### config.mk
export PLATFORM = asap7
export DESIGN_NAME = seq_divider
export DESIGN_NICKNAME = d
export VERILOG_FILES = /design/src/rtl/seq_divider.sv
export SDC_FILE = /design/constraint.sdc
export NUM_CORES = 1
export LEC_CHECK = 0
export BUFFER_PORTS_ARGS = -buffer_cell BUFx2_ASAP7_75t_R
export CAP_MARGIN = 20
export CORE_MARGIN = 1
export CORE_UTILIZATION = 64
export CORNER = BC
export DETAILED_ROUTE_END_ITERATION = 7
export GPL_TIMING_DRIVEN = 1
export PLACE_DENSITY = 0.88
export RECOVER_POWER = 25
export SLEW_MARGIN = 20
export SYNTH_ARGS = -nofsm -noshare
export SYNTH_HDL_FRONTEND = slang
export SYNTH_SLANG_ARGS = --single-unit
### constraint.sdc
# times in ps, capacitances in fF
create_clock -name clk -period 500 [get_ports clk]
set_input_delay 0 -clock clk [delete_from_list [all_inputs] [get_ports clk]]
set_output_delay 0 -clock clk [all_outputs]
set_load 0.5 [all_outputs]
### src/rtl/seq_divider.sv
// Sequential signed restoring divider: one quotient bit per clock, constant latency.
// Start/busy/done handshake; saturates on MIN/-1 and flags divide-by-zero.
module seq_divider #(
  parameter int DW = 16,
  parameter int VW = 8
) (
  input  logic          clk,
  input  logic          rst_n,
  input  logic          start,
  input  logic [DW-1:0] dividend,
  input  logic [VW-1:0] divisor,
  output logic [DW-1:0] quotient,
  output logic [VW-1:0] remainder,
  output logic          busy,
  output logic          done,
  output logic          ovf,
  output logic          dz
);

  localparam int CW = $clog2(DW);
  localparam logic [DW-1:0] QMAX = {1'b0, {(DW-1){1'b1}}};
  localparam logic [DW-1:0] QMIN = {1'b1, {(DW-1){1'b0}}};

  typedef enum logic [1:0] {S_IDLE, S_CALC, S_FIX} state_t;

  state_t        r_state;
  logic [DW-1:0] r_dvd;
  logic [VW-1:0] r_dvs;
  logic [VW:0]   r_prem;
  logic [CW-1:0] r_cnt;
  logic          r_sgn_dvd;
  logic          r_sgn_dvs;
  logic          r_dz;

  logic [DW:0]   w_dvd_sx;
  logic [DW:0]   w_dvd_abs;
  logic [VW:0]   w_dvs_sx;
  logic [VW:0]   w_dvs_abs;
  logic [VW:0]   w_shift;
  logic [VW+1:0] w_diff;
  logic          w_qneg;
  logic [DW:0]   w_qmag;
  logic [DW:0]   w_qsgn;

  // Magnitudes are one bit wider so the most negative operand is representable.
  assign w_dvd_sx  = {dividend[DW-1], dividend};
  assign w_dvd_abs = dividend[DW-1] ? (~w_dvd_sx + 1'b1) : w_dvd_sx;
  assign w_dvs_sx  = {divisor[VW-1], divisor};
  assign w_dvs_abs = divisor[VW-1] ? (~w_dvs_sx + 1'b1) : w_dvs_sx;

  // The dividend register doubles as the quotient register: its MSB feeds the
  // partial remainder while the new quotient bit enters at the LSB.
  assign w_shift = {r_prem[VW-1:0], r_dvd[DW-1]};
  assign w_diff  = {1'b0, w_shift} - {2'b00, r_dvs};

  assign w_qneg = r_sgn_dvd ^ r_sgn_dvs;
  assign w_qmag = {1'b0, r_dvd};
  assign w_qsgn = w_qneg ? (~w_qmag + 1'b1) : w_qmag;

  always_ff @(posedge clk or negedge rst_n) begin
    if (!rst_n) begin
      r_state   <= S_IDLE;
      r_dvd     <= '0;
      r_dvs     <= '0;
      r_prem    <= '0;
      r_cnt     <= '0;
      r_sgn_dvd <= 1'b0;
      r_sgn_dvs <= 1'b0;
      r_dz      <= 1'b0;
      quotient  <= '0;
      remainder <= '0;
      busy      <= 1'b0;
      done      <= 1'b0;
      ovf       <= 1'b0;
      dz        <= 1'b0;
    end else begin
      done <= 1'b0;
      case (r_state)
        S_IDLE: begin
          if (start) begin
            r_dvd     <= DW'(w_dvd_abs);
            r_dvs     <= VW'(w_dvs_abs);
            r_sgn_dvd <= dividend[DW-1];
            r_sgn_dvs <= divisor[VW-1];
            r_dz      <= (divisor == '0);
            r_prem    <= '0;
            r_cnt     <= '0;
            busy      <= 1'b1;
            r_state   <= S_CALC;
          end
        end
        S_CALC: begin
          r_dvd  <= {r_dvd[DW-2:0], ~w_diff[VW+1]};
          r_prem <= w_diff[VW+1] ? w_shift : w_diff[VW:0];
          if (r_cnt == CW'(DW-1)) begin
            r_state <= S_FIX;
          end else begin
            r_cnt <= r_cnt + 1'b1;
          end
        end
        S_FIX: begin
          if (r_dz) begin
            quotient  <= r_sgn_dvd ? QMIN : QMAX;
            remainder <= '0;
            ovf       <= 1'b0;
            dz        <= 1'b1;
          end else if (!w_qneg && r_dvd[DW-1]) begin
            // Only MIN / -1 yields a positive magnitude of 2^(DW-1).
            quotient  <= QMAX;
            remainder <= '0;
            ovf       <= 1'b1;
            dz        <= 1'b0;
          end else begin
            quotient  <= DW'(w_qsgn);
            remainder <= r_sgn_dvd ? VW'(~r_prem + 1'b1) : VW'(r_prem);
            ovf       <= 1'b0;
            dz        <= 1'b0;
          end
          busy    <= 1'b0;
          done    <= 1'b1;
          r_state <= S_IDLE;
        end
        default: r_state <= S_IDLE;
      endcase
    end
  end

endmodule

======== Word-level counts from Yosys, hierarchy flattened ========
Cells that the tools add are included.
storage, ports and cells
  bits in registers ....................... 69
  input port bits ......................... 27
  output and inout port bits .............. 28
  logic and storage cells ................. 69
cells by class
  add/subtract/negate cells ............... 6
  bitwise operators ....................... 6
  multiplexer cells ....................... 26
  equality and inequality tests ........... 6
  reductions and logical operators ........ 11
operator list
  cell                     number
  $mux W16                 6
  $mux W8                  6
  $add A16 B1 Y16 const B  2
  $not A16 Y16             2
  $pmux W16 S2             1
  $add A8 B1 Y8 const B    2
  $not A8 Y8               2
  $pmux W8 S2              1
  $sub A9 B8 Y10           1
  $logic_not A8 Y1         1
  $mux W4                  2
  $pmux W4 S2              1
  $reduce_and A2 Y1        4
  $ne A2 B2 Y1 const B     3
  $mux W1                  5
  $add A4 B1 Y4 const B    1
  $eq A4 B4 Y1 const B     1
  $mux W2                  2
  $pmux W2 S2              1
  $reduce_bool A2 Y1       2
  $reduce_and A3 Y1        1
  $eq A2 B1 Y1 const B     1
  $eq A2 B2 Y1 const B     1
  $logic_not A2 Y1         1
  5 further kinds          5

======== Logic depth before layout (Yosys ltp) ========
  depth after elaboration ................. 5
  depth in mapped cells ................... 10
  mapped depth without buffers ............ 10

======== Worst setup path before layout ========
No wires, ideal clock.
  kind .................................... register -> register
  start point ............................. register r_dvd[2]
  end point ............................... register quotient[15]
  cell stages (with the launch flop) ...... 8
  period minus slack after synthesis ...... 239.9 ps
  path buffers ............................ 0
  path slack .............................. 260.1 ps
  setup time .............................. 14.7 ps
  required time ........................... 485.3 ps
  arrival time ............................ 225.3 ps
  path through ............................ DFFASRHQNx1 AND5x2 AND5x2 AND5x1 AND3x1 XNOR2x1 AND3x1 OA22x2
on the way
  word-level cells in the longest chain between the ends .. 5
RTL lines
  what                    RTL line  source
  from (decl)             27        logic [DW-1:0] r_dvd;
  from (signal assigned)  81        r_dvd <= DW'(w_dvd_abs);
  from (signal assigned)  93        r_dvd <= {r_dvd[DW-2:0], ~w_diff[VW+1]};
  $not A16 Y16            58        assign w_qsgn = w_qneg ? (~w_qmag + 1'b1) : w_qmag;
  $add A16 B1 Y16         58
  $mux W16                58
  $mux W16                107       end else if (!w_qneg && r_dvd[DW-1]) begin
  $mux W16                102       if (r_dz) begin
  to (signal assigned)    103       quotient <= r_sgn_dvd ? QMIN : QMAX;
  to (signal assigned)    114       quotient <= DW'(w_qsgn);
  to (decl)               12        output logic [DW-1:0] quotient,
Every way passes these cells.
A chain may end at the register's enable or synchronous reset.

======== Worst setup path in the final report ========
  start point ............................. register r_dvd[0]
  end point ............................... register quotient[15]
The elaborated chain is that of the path after synthesis.

==> impl_metrics.xml <==
<?xml version="1.0" encoding="UTF-8"?>
<metrics>
  <group name="global_route">
    <metric name="number_of_global_route_vias_before_repair" unit="">4452</metric>
    <metric name="maximum_number_of_pins_on_one_net_before_global_route_repair" unit="">70</metric>
    <metric name="grt_util_all_layers" unit="%">10.4</metric>
    <metric name="gr-total-overflow" unit="">0</metric>
    <metric name="first_pass_grt_wire_length" unit="mm">2.04</metric>
  </group>
  <group name="layout">
    <metric name="final-seq-area" unit="um2">26.2</metric>
    <metric name="syn2layout_area_growth" unit="%">19.7</metric>
    <metric name="multi_input_area" unit="um2">34.9</metric>
    <metric name="layout_cell_share_with_drive_strength_beyond_1" unit="%">37.7</metric>
    <metric name="antennaDiodeCount" unit="">0</metric>
    <metric name="utilization" unit="%">78.0</metric>
    <metric name="most_frequent_standard_cell_in_the_layout_excluding_fill_and_tap_cells" unit="">BUFx2</metric>
    <metric name="mostFrequentLayoutCells" unit="">BUFx2 (123), DFFASRHQNx1 (69), TIEHIx1 (69)</metric>
    <metric name="layout.filler_cells" unit="">495</metric>
    <metric name="final_net_count" unit="">657</metric>
  </group>
  <group name="sta">
    <metric name="slew-limit-headroom" unit="%">31.4</metric>
    <metric name="final-hold-violation-count" unit="">0</metric>
    <metric name="setup-violations-final" unit="">0</metric>
    <metric name="rsz_0062_raised_after_global_routing" unit="">no</metric>
    <metric name="holdWs" unit="ps">3.26</metric>
    <metric name="post_layout_worst_setup_margin" unit="ps">235</metric>
    <metric name="post-route-min-period" unit="ps">265</metric>
    <metric name="worst-slew-pin-transition" unit="ps">220</metric>
    <metric name="max_freq" unit="MHz">3770</metric>
    <metric name="fin_tns_setup" unit="ps">0</metric>
    <metric name="min_period_over_period" unit="%">53.0</metric>
    <metric name="finClkSkew" unit="ps">4.57</metric>
    <metric name="finalMaxSlewViolations" unit="">0</metric>
  </group>
  <group name="clock_network">
    <metric name="cts.htree.levels" unit="">3</metric>
    <metric name="clk_pin_slew" unit="ps">27</metric>
    <metric name="cts_repair_resize_count" unit="">0</metric>
    <metric name="clock_path_buffers" unit="">2</metric>
    <metric name="post-cts-setup-buffer-count" unit="">0</metric>
    <metric name="numCtsBuffers" unit="">9</metric>
    <metric name="postCtsHoldBufs" unit="">59</metric>
    <metric name="num_clock_sinks" unit="">69</metric>
    <metric name="clock_tree.root_cell" unit="">BUFx2</metric>
    <metric name="tritoncts" unit="">built</metric>
    <metric name="insertion_delay" unit="ps">47</metric>
  </group>
  <group name="synth">
    <metric name="syn_area_per_cell" unit="um2">0.142</metric>
    <metric name="post_synthesis_cell_area" unit="um2">65.7</metric>
    <metric name="yosys_warnings" unit="">1</metric>
    <metric name="ys_seq_elements" unit="">69</metric>
    <metric name="ys_seq_area_share" unit="%">39.8</metric>
    <metric name="syn_inst_count" unit="">462</metric>
    <metric name="synth.distinct_cells" unit="">34</metric>
  </group>
  <group name="pwr">
    <metric name="power.switching" unit="uW">565</metric>
    <metric name="switching_share" unit="%">40.2</metric>
    <metric name="intPower" unit="uW">842</metric>
    <metric name="clockPowerShare" unit="%">9.4</metric>
    <metric name="combinationalPowerShare" unit="%">59.6</metric>
    <metric name="power_per_cell_area" unit="nW/um2">17900</metric>
    <metric name="vdd_ir_drop_max" unit="uV">5990</metric>
    <metric name="seq_power_share" unit="%">31.0</metric>
    <metric name="static-leakage-power" unit="uW">0.0410</metric>
  </group>
  <group name="min_path">
    <metric name="holdPathStages" unit="">4</metric>
    <metric name="timing.hold.worst.class" unit="">in2reg</metric>
    <metric name="worstHoldEndpoint" unit="">r_dvd[5]</metric>
    <metric name="hp-start" unit="">start</metric>
  </group>
  <group name="setup_path">
    <metric name="rr_startpoint" unit="">r_dvd[0]</metric>
    <metric name="critical_path_peak_fanout" unit="">7</metric>
    <metric name="worst_setup_path_start_kind" unit="">flop</metric>
    <metric name="critPathBufInv" unit="">0</metric>
    <metric name="crit_chain" unit="">AND5x2 -&gt; AND5x2 -&gt; AND5x1 -&gt; AND3x1 -&gt; XNOR2x1 -&gt; AND3x1 -&gt; OA22x2</metric>
    <metric name="setup.worst_path.end_class" unit="">flop</metric>
    <metric name="rr_worst_depth" unit="">7</metric>
    <metric name="rr_endpoint" unit="">quotient[15]</metric>
    <metric name="path_class" unit="">reg2reg</metric>
    <metric name="critical-path-slowest-cell" unit="">DFFASRHQNx1</metric>
    <metric name="worst_path_largest_cell_delay" unit="ps">69</metric>
    <metric name="top_cell_family_by_delay_on_the_critical_path" unit="">simple AND/OR/NAND/NOR gates</metric>
    <metric name="timing.critical_path.required" unit="ps">533</metric>
    <metric name="reg2reg_setup_slack" unit="ps">235</metric>
    <metric name="worst-endpoint-arrival" unit="ps">298</metric>
  </group>
  <group name="route">
    <metric name="drt-total-wl" unit="mm">1.21</metric>
    <metric name="m3_wirelength" unit="um">621</metric>
    <metric name="drt-pass1-iter-count" unit="">4</metric>
    <metric name="first_iter_violations" unit="">138</metric>
    <metric name="routed-via-count" unit="">4826</metric>
    <metric name="drc_viols" unit="">0</metric>
    <metric name="drtAntennaViolNets" unit="">0</metric>
    <metric name="avgRoutedWirePerCell" unit="um">1.71</metric>
    <metric name="wl_m4" unit="um">135</metric>
    <metric name="via_per_inst" unit="">6.82</metric>
    <metric name="m2Wirelength" unit="um">425</metric>
  </group>
  <group name="flow_run">
    <metric name="maximum_capacitance_violations" unit="">0</metric>
  </group>
  <group name="die">
    <metric name="core" unit="um2">101</metric>
    <metric name="ios" unit="">55</metric>
    <metric name="die_w" unit="um">12.1</metric>
    <metric name="design.die.area" unit="um2">147</metric>
    <metric name="row_count" unit="">37</metric>
    <metric name="initial_core_util" unit="%">65.1</metric>
    <metric name="fp.dieH" unit="um">12.1</metric>
  </group>
  <group name="placed_design">
    <metric name="place_hpwl" unit="um">892</metric>
    <metric name="final_estimated_routing_congestion_in_global_placement" unit="">0.568</metric>
    <metric name="placement.setup.worst_slack" unit="ps">243</metric>
    <metric name="buffer_ports.inserted" unit="">54</metric>
  </group>
  <group name="status">
    <metric name="run_status" unit="">completed</metric>
  </group>
</metrics>
tightest hold or removal path, stage by stage:
cell and delay [ps]:
BUFx2 10, BUFx2 14, OA21x2 29, OAI21x1 9
cells in the mapped netlist:
| master | count | share of area (%) |
|---|---|---|
| AO221x1 | 15 | 3.3 |
| OR5x1 | 2 | 0.36 |
| OR2x2 | 7 | 0.93 |
| AOI21x1 | 18 | 3.2 |
| OAI22x1 | 2 | 0.44 |
| NAND2x1 | 16 | 2.1 |
| AO31x2 | 3 | 1.1 |
| TIEHIx1 | 1 | 0.067 |
| MAJx2 | 5 | 1.0 |
| XNOR2x2 | 31 | 7.6 |
| AO22x1 | 4 | 0.80 |
| BUFx6f | 1 | 0.22 |
| OR3x1 | 17 | 2.3 |
| AOI22x1 | 2 | 0.44 |
| DFFASRHQNx1 | 69 | 40 |
| AND3x1 | 24 | 3.2 |
| OA22x2 | 1 | 0.22 |
| AND2x2 | 19 | 2.5 |
| AND4x1 | 2 | 0.31 |
| AND5x2 | 2 | 0.89 |
| INVx1 | 59 | 3.9 |
| INVx2 | 1 | 0.089 |
| NOR2x1 | 11 | 1.5 |
| BUFx2 | 23 | 2.6 |
| AO21x1 | 37 | 4.9 |
| FAx1 | 1 | 0.31 |
| BUFx3 | 2 | 0.27 |
| XOR2x2 | 10 | 2.4 |
| AO32x1 | 17 | 3.0 |
| OR4x1 | 5 | 0.78 |
| XNOR2x1 | 4 | 1.1 |
| AND5x1 | 1 | 0.18 |
| OA21x2 | 30 | 4.7 |
| OAI21x1 | 20 | 3.6 |
final cells by class:
cell class / instances / area share (%)
clock buffers: 11 / 1.43
clock inverters: 5 / 0.482
inverters: 60 / 3.36
multi-input cells: 306 / 44.3
flip-flops and latches: 69 / 33.3
well taps: 74 / 2.74
tie cells: 69 / 3.84
repair buffers: 114 / 10.6
sequential cells by signal, indices dropped and copies added (netlist names):
signal     cells
quotient      16
r_dvd         16
r_dvs          8
r_prem         8
remainder      8
r_cnt          4
r_state        2
busy           1
done           1
dz             1
ovf            1
r_dz           1
r_sgn_dvd      1
r_sgn_dvs      1
worst max path at each step:
stage,from,to,slack [ps],cells past startpoint
3_5_place_dp,r_prem[1],r_prem[1],243,7
6_report,r_dvd[0],quotient[15],235,7
2_1_floorplan,r_dvd[2],quotient[15],260,7
4_1_cts,r_dvd[0],quotient[15],239,7
3_3_place_gp,r_dvd[0],quotient[15],246,7
5_1_grt,r_prem[1],r_prem[1],230,7
power groups by stage:
stage | clock [uW] | combinational [uW] | sequential [uW]
CTS | 133 | 834 | 435
floorplan | 0 | 767 | 397
detailed placement | 0 | 802 | 441
finish | 133 | 839 | 436
global route | 141 | 874 | 443
global placement | 0 | 790 | 439
routing by layer:
| layer | up-vias | part of all wire (%) | track usage (%) |
|---|---|---|---|
| M3 | 314 | 51 | 21.3 |
| M4 | 36 | 11 | 2.98 |
| M2 | 2614 | 35 | 24.3 |
| M1 | 1862 | - | - |
| M5 | 0 | 2.2 | 2.67 |
| M7 | - | 0 | 0 |
| M6 | 0 | 0 | 0 |
through the flow:
step | cells | area, um2 | total power, uW
final | 708 | 78.6 | 1410
after CTS | 707 | 78.6 | 1400
after global routing | 708 | 78.6 | 1460
after global placement | 632 | 72.8 | 1230
after floorplan | 530 | 68.7 | 1160
after detailed placement | 632 | 72.8 | 1240
kinds of logic (layout without fill, tap and decap cells):
family / after synthesis / in the layout / share of synthesized area (%)
flops: 69 / 69 / 39.8
simple gates: 106 / 106 / 15.0
xor+xnor: 45 / 45 / 11.1
fa+ha+maj: 6 / 6 / 1.31
compound gates: 149 / 149 / 25.7
buf+inv: 86 / 190 / 7.06
other cells: 1 / 69 / 0.0666
(Power assumes the default switching activity.)
